File: src/rtl/adc_sample_rx.sv
// adc_sample_rx: deserializes MSB-first serial ADC words into a small FIFO and
// hands them one at a time to the four-sample averager over the modwait
// handshake.
// Optional build macro PARITY_CHECK_EN: frames carry a trailing even-parity
// bit, bad words are dropped and flagged on parity_err.
//
// Output FSM
//   state     | meaning
//   IDLE      | waiting for a FIFO entry; pops the head into sample_data
//   PRESENT   | data_ready high, sample_data held, waiting for modwait=1
//   WAIT_DONE | averager busy, waiting for modwait=0
module adc_sample_rx #(
  parameter int DATA_WIDTH = 16,
  parameter int FIFO_DEPTH = 4
) (
  input  logic                          clk,
  input  logic                          n_reset,
  input  logic                          frame_start,
  input  logic                          bit_en,
  input  logic                          serial_in,
  input  logic                          modwait,
  output logic [DATA_WIDTH-1:0]         sample_data,
  output logic                          data_ready,
  output logic [$clog2(FIFO_DEPTH):0]   fifo_count,
  output logic                          overrun
`ifdef PARITY_CHECK_EN
  ,
  output logic                          parity_err
`endif
);

`ifdef PARITY_CHECK_EN
  localparam int FRAME_LEN = DATA_WIDTH + 1;
`else
  localparam int FRAME_LEN = DATA_WIDTH;
`endif
  localparam int BCNT_W = $clog2(FRAME_LEN + 1);
  localparam int PTR_W  = $clog2(FIFO_DEPTH);
  localparam int CNT_W  = PTR_W + 1;

  typedef enum logic [1:0] {
    IDLE      = 2'd0,
    PRESENT   = 2'd1,
    WAIT_DONE = 2'd2
  } state_t;

  state_t                  state_q, state_d;
  logic [FRAME_LEN-1:0]    shift_q, shift_d;
  logic [BCNT_W-1:0]       bit_cnt_q, bit_cnt_d;
  logic [DATA_WIDTH-1:0]   mem_q [FIFO_DEPTH];
  logic [DATA_WIDTH-1:0]   mem_d [FIFO_DEPTH];
  logic [PTR_W-1:0]        wr_ptr_q, wr_ptr_d;
  logic [PTR_W-1:0]        rd_ptr_q, rd_ptr_d;
  logic [CNT_W-1:0]        count_q, count_d;
  logic [DATA_WIDTH-1:0]   sample_q, sample_d;

  logic                    word_done;
  logic                    parity_ok;
  logic                    push_req;
  logic                    push_ok;
  logic                    pop;
  logic                    full;
  logic [DATA_WIDTH-1:0]   word;

  // A complete frame sits in the shift register for exactly one cycle; the
  // data payload is the top DATA_WIDTH bits (parity, if any, is the LSB).
  assign word_done = (bit_cnt_q == BCNT_W'(FRAME_LEN));
  assign word      = shift_q[FRAME_LEN-1 -: DATA_WIDTH];
`ifdef PARITY_CHECK_EN
  assign parity_ok  = ~(^shift_q);
  assign parity_err = word_done && !parity_ok;
`else
  assign parity_ok  = 1'b1;
`endif

  assign full     = (count_q == CNT_W'(FIFO_DEPTH));
  assign pop      = (state_q == IDLE) && (count_q != '0);
  assign push_req = word_done && parity_ok;
  // A pop in the same cycle frees the slot, so a full FIFO still accepts.
  assign push_ok  = push_req && (!full || pop);
  assign overrun  = push_req && full && !pop;

  assign data_ready  = (state_q == PRESENT);
  assign sample_data = sample_q;
  assign fifo_count  = count_q;

  // Serial assembler: frame_start or a finished word restarts the count, and
  // a bit arriving in that same cycle becomes bit 0 of the next word.
  always_comb begin
    shift_d   = shift_q;
    bit_cnt_d = bit_cnt_q;
    if (bit_en) begin
      shift_d = {shift_q[FRAME_LEN-2:0], serial_in};
    end
    if (frame_start || word_done) begin
      bit_cnt_d = bit_en ? BCNT_W'(1) : '0;
    end else if (bit_en) begin
      bit_cnt_d = bit_cnt_q + BCNT_W'(1);
    end
  end

  // FIFO storage, pointers and occupancy.
  always_comb begin
    mem_d    = mem_q;
    wr_ptr_d = wr_ptr_q;
    rd_ptr_d = rd_ptr_q;
    count_d  = count_q;
    if (push_ok) begin
      mem_d[wr_ptr_q] = word;
      wr_ptr_d        = wr_ptr_q + PTR_W'(1);
    end
    if (pop) begin
      rd_ptr_d = rd_ptr_q + PTR_W'(1);
    end
    case ({push_ok, pop})
      2'b10:   count_d = count_q + CNT_W'(1);
      2'b01:   count_d = count_q - CNT_W'(1);
      default: count_d = count_q;
    endcase
  end

  // Output handshake FSM; sample_q only changes on a pop.
  always_comb begin
    state_d  = state_q;
    sample_d = sample_q;
    case (state_q)
      IDLE: begin
        if (count_q != '0) begin
          sample_d = mem_q[rd_ptr_q];
          state_d  = PRESENT;
        end
      end
      PRESENT: begin
        if (modwait) state_d = WAIT_DONE;
      end
      WAIT_DONE: begin
        if (!modwait) state_d = IDLE;
      end
      default: state_d = IDLE;
    endcase
  end

  // State registers.
  always_ff @(posedge clk or negedge n_reset) begin
    if (!n_reset) begin
      state_q   <= IDLE;
      shift_q   <= '0;
      bit_cnt_q <= '0;
      mem_q     <= '{default: '0};
      wr_ptr_q  <= '0;
      rd_ptr_q  <= '0;
      count_q   <= '0;
      sample_q  <= '0;
    end else begin
      state_q   <= state_d;
      shift_q   <= shift_d;
      bit_cnt_q <= bit_cnt_d;
      mem_q     <= mem_d;
      wr_ptr_q  <= wr_ptr_d;
      rd_ptr_q  <= rd_ptr_d;
      count_q   <= count_d;
      sample_q  <= sample_d;
    end
  end

endmodule
File: config.mk
export PLATFORM = ihp-sg13g2
export DESIGN_NAME = adc_sample_rx
export DESIGN_NICKNAME = d
export VERILOG_FILES = /design/src/rtl/adc_sample_rx.sv
export SDC_FILE = /design/constraint.sdc
export NUM_CORES = 1
export LEC_CHECK = 0
export BUFFER_PORTS_ARGS = -buffer_cell sg13g2_buf_2
export CORE_MARGIN = 24
export CORE_UTILIZATION = 45
export CTS_CLUSTER_DIAMETER = 60
export DETAILED_ROUTE_END_ITERATION = 12
export GPL_ROUTABILITY_DRIVEN = 1
export PLACE_DENSITY = 0.72
export SKIP_LAST_GASP = 1
export SLEW_MARGIN = 15
export SYNTH_ARGS = -nofsm -noshare
export SYNTH_HDL_FRONTEND = slang
export SYNTH_SLANG_ARGS = --single-unit
File: constraint.sdc
create_clock -name clk -period 2.6 [get_ports clk]
set_input_delay 0.26 -clock clk [delete_from_list [all_inputs] [get_ports clk]]
set_output_delay 0.26 -clock clk [all_outputs]
set_load 0.01 [all_outputs]
==> results of run 1 <==
[worst max path at each step]
stage                        startpoint                    end  slack (ns)  depth (start not counted)
6_report         state_q[1]$_DFFE_PN0P_  mem_q[55]$_DFFE_PN0P_        1.05                          5
2_1_floorplan  bit_cnt_q[1]$_DFFE_PN0P_   mem_q[0]$_DFFE_PN0P_        1.43                          6
5_1_grt          state_q[1]$_DFFE_PN0P_  mem_q[55]$_DFFE_PN0P_        0.86                          5
3_5_place_dp     state_q[1]$_DFFE_PN0P_  mem_q[56]$_DFFE_PN0P_        1.04                          5
4_1_cts          state_q[1]$_DFFE_PN0P_  mem_q[55]$_DFFE_PN0P_        1.02                          5
3_3_place_gp     state_q[1]$_DFFE_PN0P_  mem_q[55]$_DFFE_PN0P_        1.10                          5
[synthesized netlist by cell type, types with 2 or more instances]
cell type	count	area share [%]
nand3_1	3	0.31
mux2_2	18	4.1
xnor2_1	7	1.2
buf_16	4	2.1
nor3_1	5	0.52
mux4_1	16	7.0
buf_4	3	0.50
and2_1	3	0.31
nor4_1	2	0.25
dfrbpq_1	110	62
o21ai_1	2	0.21
mux2_1	78	16
a21oi_1	4	0.42
xor2_1	4	0.66
inv_1	4	0.25
nand2b_1	2	0.21
nor2b_1	2	0.21
nor2_1	6	0.50
nand4_1	4	0.50
buf_1	8	0.66
nand2_1	3	0.25
buf_2	2	0.21
[final cells by class]
cell class,instances,area [um^2]
Clock buffer,17,749
Fill cell,963,9270
Timing Repair Buffer,62,497
Inverter,4,21.8
Sequential cell,110,5390
Clock inverter,2,10.9
Multi-Input combinational cell,170,3000
[registers in the layout, indices dropped and copies added, names as in the netlist]
signal       cells
mem_q           64
fifo_count       3
rd_ptr_q         2
shift_q         16
wr_ptr_q         2
bit_cnt_q        5
sample_data     16
state_q          2
[critical path, cell delays in order (launching register included)]
cell and delay [ns]:
dfrbpq_1 0.20, or2_1 0.15, nand3_1 0.15, nand4_1 0.48
buf_1 0.27, mux2_2 0.18
[routing by layer]
metal,up-vias,GRT usage (%)
Metal1,1333,-
Metal2,1237,12.1
Metal3,27,8.30
Metal4,0,0
Metal5,-,0
[metrics by stage]
step	power (mW)	utilization, %	area (um^2)	worst slack [ns]
after floorplan	3.14	-	8740	1.43
after global placement	3.30	47.0	8910	1.10
after detailed placement	3.31	47.0	8910	1.04
after CTS	4.69	51.1	9670	1.02
after global routing	4.80	51.1	9670	0.864
final	4.67	51.1	9670	1.05
[power by group through the flow]
| stage | registers [mW] | clock network (mW) | logic [mW] |
|---|---|---|---|
| after floorplan | 2.57 | 0 | 0.563 |
| after global placement | 2.63 | 0 | 0.674 |
| after detailed placement | 2.63 | 0 | 0.678 |
| after CTS | 2.61 | 1.40 | 0.680 |
| after global routing | 2.63 | 1.45 | 0.718 |
| final | 2.61 | 1.39 | 0.672 |
[cells by family after synthesis]
| kind of cell | synth area share (%) |
|---|---|
| buffers and inverters | 3.97 |
| flip-flops | 61.7 |
| multiplexers | 27.3 |
| AND/OR/NAND/NOR | 4.19 |
| XOR/XNOR | 1.83 |
| AO/OA/AOI/OAI | 1.06 |
==> impl_metrics.ini, run 1 <==
[status]
outcome = finished with violations
violations = fanout limit

[pwr]
power.switching_mw = 0.838
swShare_pct = 17.9
irDropWorstVdd_mv = 6.52
p_int_mw = 3.83
p_comb_share_pct = 14.4
leakage_nw = 652
clock_power_share_pct = 29.8
seqPwrFrac_pct = 55.9
power.density_nw_per_um2 = 483

[cts]
clock_path_buffers = 2
cts-resized-gates = 0
hold_buffers = 0
htreeDepth = 4
cts_root_buf = buf_8
cts.sinks = 110
clk_pin_slew_ns = 0.03
cts_tree = built
insertion_delay_ns = 0.30
cts_setup_buffers = 0
numCtsBuffers = 17

[layout]
fin_nets = 371
final_common_cell = dfrbpq_1
antenna_cells = 0
area_growth_pct = 10.7
fin_cells = 365
final_cell_mix = dfrbpq_1, mux2_1, buf_1
drive_gt1_share_pct = 17.8

[setup_path]
cp-start-kind = flop
reg2reg_depth = 5
required_ns = 2.77
rr_endpoint = mem_q[55]$_DFFE_PN0P_
critical_path_class = reg2reg
end_kind = flop
cp.arrival_ns = 1.73
reg2reg_from = state_q[1]$_DFFE_PN0P_
reg2reg_slack_ns = 1.05
critical_path.max_fanout = 8

[drt]
drt_iter0_drc = 98
wl_mm = 12.8
ant_nets = 0
wire_per_inst_um = 35.0
dr.max_layer_used = Metal4
drc = 0
dr_wl_metal3_mm = 5.91
wl_metal4_um = 85
vias_per_cell = 7.12
drt_pass1_iterations = 4
wl_metal2_mm = 6.78
via_count = 2597

[min_path]
min_path_cells = 2
hold_start = frame_start
min_path_type = in2reg
worst_hold_path.endpoint = bit_cnt_q[1]$_DFFE_PN0P_

[synth]
synth_seq_area_share_pct = 61.7
syn_nets = 308
ys_ff_latch = 110
netlist_area_um2 = 8740
ys.flop_type = dfrbpq_1
yosysWarningCount = 1
ys_types = 34
synthCells = 302
syn_avg_cell_area_um2 = 28.9

[sta]
drv_fanout = 1
report.final.slew_viol_count = 0
relSlewSlack_pct = 79.6
hold_slack_ns = 0.125
finalSetupViolCount = 0
finalCritPeriodShare_pct = 59.7
max_slew.worst_pin.slew_ns = 0.513
fmax_mhz = 644
finalHoldViolations = 0
tns_ns = 0
clock_skew_ns = 0.00576
rsz0062_at_grt = false
period_needed_ns = 1.55

[global_routing]
antenna_found_initial = 0
grt-ovfl-total = 0
grt_pass1_wl_mm = 20.2
grtUsageTotal_pct = 5.00
grt_pass1_vias = 2818
grt_max_degree = 17

[placement]
dpl.hpwl_mm = 8.87
portBuffers = 26
globalplace.congestion = 0.466
placedCellCount = 346

[floorplan]
core_um2 = 18900
dieArea_um2 = 35100
fp-row-count = 36
dieWidth_um = 187
num_io_pins = 27
nWellTaps = 0
die_h_um = 187
start_util_pct = 46.1

[job]
maxCapViolations = 0
Power figures use the tool's default switching activity.
==> run 2: changes to the inputs <==
==> constraint.sdc (replaced) <==
create_clock -name clk -period 1.5 [get_ports clk]
set_input_delay 0.15 -clock clk [delete_from_list [all_inputs] [get_ports clk]]
set_output_delay 0.15 -clock clk [all_outputs]
set_load 0.01 [all_outputs]
==> impl_metrics.ini, run 2 (same netlist as run 1, synthesis figures left out) <==
[status]
outcome = finished with violations
violations = fanout limit

[placement]
dpl.hpwl_mm = 9.12
globalplace.congestion = 0.461
placedCellCount = 352
portBuffers = 26

[sta]
finalHoldViolations = 0
report.final.slew_viol_count = 0
drv_fanout = 1
rsz0062_at_grt = false
relSlewSlack_pct = 88.8
finalCritPeriodShare_pct = 89.5
finalSetupViolCount = 0
clock_skew_ns = 0.00505
tns_ns = 0
max_slew.worst_pin.slew_ns = 0.281
hold_slack_ns = 0.0148
fmax_mhz = 745
period_needed_ns = 1.34

[min_path]
min_path_type = in2reg
min_path_cells = 2
hold_start = frame_start
worst_hold_path.endpoint = bit_cnt_q[1]$_DFFE_PN0P_

[pwr]
irDropWorstVdd_mv = 6.96
leakage_nw = 648
power.density_nw_per_um2 = 829

[layout]
largest_reg_flops = 64
regMostFlops = mem_q
area_growth_pct = 11.7
fin_cells = 372
final_common_cell = dfrbpq_1
fillers = 965
multi_input_area_um2 = 3000
seqCellArea_um2 = 5390
final_cell_mix = dfrbpq_1, mux2_1, buf_2
fin_nets = 378
drive_gt1_share_pct = 21.2
antenna_cells = 0

[global_routing]
grtUsageTotal_pct = 4.99
antenna_found_initial = 0
grt-ovfl-total = 0
grt_pass1_wl_mm = 20.3
grt_max_degree = 17
grt_pass1_vias = 2896

[setup_path]
critical_path_class = reg2out
reg2reg_depth = 5
path_common_cell = nor2_1
end_kind = output pin
reg2reg_from = bit_cnt_q[1]$_DFFE_PN0P_
reg2reg_slack_ns = 0.19
rr_endpoint = mem_q[36]$_DFFE_PN0P_
cp-start-kind = flop
required_ns = 1.35
cp.arrival_ns = 1.19
crit_chain = nor2_1 -> nand3_1 -> buf_1 -> nor2_1 -> buf_2
crit_path_top_delay_cell = nand3_1
max_stage_delay_ns = 0.23
path_buf_inv = 2
critical_path.max_fanout = 7
critPathLaunch = fifo_count[1]$_DFFE_PN0P_
crit_family = simple AND/OR/NAND/NOR gates

[cts]
htreeDepth = 4
hold_buffers = 1
numCtsBuffers = 17
clock_path_buffers = 2
cts_tree = built
clk_pin_slew_ns = 0.03
insertion_delay_ns = 0.29
cts_root_buf = buf_8
cts_setup_buffers = 0
cts-resized-gates = 0
cts.sinks = 110

[drt]
wire_per_inst_um = 34.0
ant_nets = 0
drc = 0
vias_per_cell = 6.89
via_count = 2563
drt_iter0_drc = 97
wl_mm = 12.6
drt_pass1_iterations = 4

[floorplan]
num_io_pins = 27
fp-row-count = 36
start_util_pct = 46.1
die_h_um = 187
nWellTaps = 0
dieArea_um2 = 35100
core_um2 = 18900
dieWidth_um = 187

[job]
maxCapViolations = 0
## run 2: layout make-up
cell class              instances  area share (%)
clock buffers                  17            7.68
repair buffers                 69            6.02
multi-input cells             170            30.8
inverters                       4           0.223
flip-flops and latches        110            55.2
clock inverters                 2           0.112
## run 2: where the power goes
| group | internal (mW) | total [mW] | switching [mW] |
|---|---|---|---|
| registers | 4.29 | 4.52 | 0.226 |
| logic | 0.767 | 1.18 | 0.409 |
| clock network | 1.60 | 2.40 | 0.800 |
## run 2: layer usage
| layer | global-route usage, % | routed length (um) | part of all wire (%) | up-vias |
|---|---|---|---|---|
| Metal5 | 0 | 0 | 0 | - |
| Metal4 | 0 | 37 | 0.29 | 0 |
| Metal3 | 8.19 | 5670 | 45 | 10 |
| Metal2 | 12.2 | 6930 | 55 | 1201 |
| Metal1 | - | - | - | 1352 |
## run 2: stage by stage
step | instance area (um^2) | worst slack [ns] | total power, mW | utilization [%]
2_1_floorplan | 8740 | 0.327 | 5.44 | -
3_3_place_gp | 8980 | 0.234 | 5.72 | 47.4
3_5_place_dp | 8980 | 0.192 | 5.75 | 47.4
4_1_cts | 9760 | 0.129 | 8.15 | 51.5
5_1_grt | 9760 | 0.0278 | 8.35 | 51.5
6_report | 9760 | 0.157 | 8.09 | 51.5
## run 2: worst max path at each step
stage,depth (start not counted),endpoint
floorplan,6,mem_q[13]$_DFFE_PN0P_
global placement,4,sample_data[5]$_DFFE_PN0P_
detailed placement,5,mem_q[19]$_DFFE_PN0P_
CTS,5,overrun
global route,5,overrun
finish,5,overrun
==> run 3: changes to the inputs <==
--- a/config.mk
+++ b/config.mk
@@ -12,6 +12,7 @@
 export DETAILED_ROUTE_END_ITERATION = 12
 export GPL_ROUTABILITY_DRIVEN = 1
 export PLACE_DENSITY = 0.72
+export SETUP_SLACK_MARGIN = 0.2
 export SKIP_LAST_GASP = 1
 export SLEW_MARGIN = 15
 export SYNTH_ARGS = -nofsm -noshare
==> impl_metrics.ini, run 3 (same netlist as run 1, synthesis figures left out) <==
[global_routing]
grt_max_degree = 17
grt_pass1_wl_mm = 20.3
grtUsageTotal_pct = 5.00
antenna_found_initial = 0
grt_pass1_vias = 2903
grt-ovfl-total = 0

[sta]
relSlewSlack_pct = 88.7
max_slew.worst_pin.slew_ns = 0.284
tns_ns = 0
report.final.slew_viol_count = 0
rsz0062_at_grt = false
finalSetupViolCount = 0
drv_fanout = 1
finalHoldViolations = 0
finalCritPeriodShare_pct = 80.8
fmax_mhz = 825
clock_skew_ns = 0.00412
period_needed_ns = 1.21

[layout]
area_growth_pct = 13.2
finalInstanceArea_um2 = 9890
antenna_cells = 0
largest_reg_flops = 64
final_cell_mix = dfrbpq_1, mux2_1, buf_2
fin_nets = 388
fillers = 962
regMostFlops = mem_q
drive_gt1_share_pct = 23.3
final_common_cell = dfrbpq_1
final_util_pct = 52.2

[cts]
cts_tree = built
clock_path_buffers = 2
insertion_delay_ns = 0.29
htreeDepth = 4
cts_root_buf = buf_8
clk_pin_slew_ns = 0.03
cts.sinks = 110
numCtsBuffers = 17

[floorplan]
core_um2 = 18900
num_io_pins = 27
start_util_pct = 46.1
die_h_um = 187
dieArea_um2 = 35100
dieWidth_um = 187
nWellTaps = 0
fp-row-count = 36

[setup_path]
end_kind = flop
cp.arrival_ns = 1.39
cp-start-kind = flop
critical_path_class = reg2reg
critical_path.max_fanout = 8
required_ns = 1.67

[pwr]
leakage_nw = 642
power.density_nw_per_um2 = 820
clock_power_share_pct = 29.6
p_int_mw = 6.67
p_total_mw = 8.11
seqPwrFrac_pct = 55.8
irDropWorstVdd_mv = 6.94
p_comb_share_pct = 14.7
swShare_pct = 17.8
power.switching_mw = 1.44

[drt]
ant_nets = 0
wl_metal4_um = 120
wl_mm = 12.7
drt_pass1_iterations = 4
dr_wl_metal3_mm = 5.70
drt_iter0_drc = 87
wl_metal2_mm = 6.91
drc = 0
via_count = 2615
vias_per_cell = 6.85
wire_per_inst_um = 33.3

[placement]
dpl-instance-area_um2 = 8980
globalplace.congestion = 0.461
portBuffers = 26
dpl.hpwl_mm = 9.12

[job]
maxCapViolations = 0

[status]
violations = fanout limit
outcome = finished with violations

[min_path]
min_path_type = in2reg
[run 3: changes by cell type in the layout (fill, tap and decap cells not counted), sizes merged]
cell,previous run,this run
buf,85,95
[run 3: stage by stage]
step,setup slack (ns),instances,hold WS [ns]
6_report,0.288,382,0.0168
5_1_grt,0.208,382,0.000920
4_1_cts,0.200,373,0.00214
3_5_place_dp,0.192,352,0.309
3_3_place_gp,0.234,352,0.296
2_1_floorplan,0.327,302,0.206
[run 3: final timing paths]
| path | from | end | slack [ns] | cells past startpoint |
|---|---|---|---|---|
| max | bit_cnt_q[0]$_DFFE_PN0P_ | mem_q[4]$_DFFE_PN0P_ | 0.29 | 5 |
| min in group asynchronous | n_reset | mem_q[44]$_DFFE_PN0P_ | 0.12 | 1 |
| min reg2reg | sample_data[15]$_DFFE_PN0P_ | sample_data[15]$_DFFE_PN0P_ | 0.31 | 1 |
| max reg2reg | bit_cnt_q[0]$_DFFE_PN0P_ | mem_q[4]$_DFFE_PN0P_ | 0.29 | 5 |
| min | frame_start | bit_cnt_q[1]$_DFFE_PN0P_ | 0.02 | 2 |
| max in group asynchronous | n_reset | bit_cnt_q[4]$_DFFE_PN0P_ | 0.86 | 3 |
[run 3: area by class of cell]
| type | count | area (um^2) | area share (%) |
|---|---|---|---|
| clock inverter | 2 | 10.9 | 0.110 |
| sequential | 110 | 5390 | 54.5 |
| inverter | 4 | 21.8 | 0.220 |
| timing repair buffer | 79 | 704 | 7.12 |
| multi-input combinational | 170 | 3010 | 30.4 |
| clock buffer | 17 | 749 | 7.58 |
[run 3: worst max-delay path, stage by stage (launching register included)]
cell and delay (ns):
dfrbpq_1 0.20, or3_2 0.22, nor2_2 0.10, and4_1 0.23, buf_4 0.16, mux2_1 0.18
[run 3: per-layer routing]
metal	track usage [%]	vias up	part of all wire, %
Metal5	0	-	0
Metal4	0	0	0.94
Metal3	8.19	24	45
Metal2	12.2	1223	54
Metal1	-	1368	-
[run 3: what timing repair did]
item | in CTS | in global routing
hold endpoints to repair | 1 | 0
hold buffers | 1 | 0
setup buffers | 1 | 9
endpoints found under the setup margin | 9 | 69
resized for setup | 1 | 10
pin swaps | 2 | 6
[run 3: power groups by stage]
stage,Clock (mW),Combinational (mW),Sequential [mW]
2_1_floorplan,0,0.975,4.46
3_3_place_gp,0,1.17,4.55
3_5_place_dp,0,1.19,4.56
4_1_cts,2.44,1.19,4.52
5_1_grt,2.53,1.28,4.56
6_report,2.40,1.19,4.52
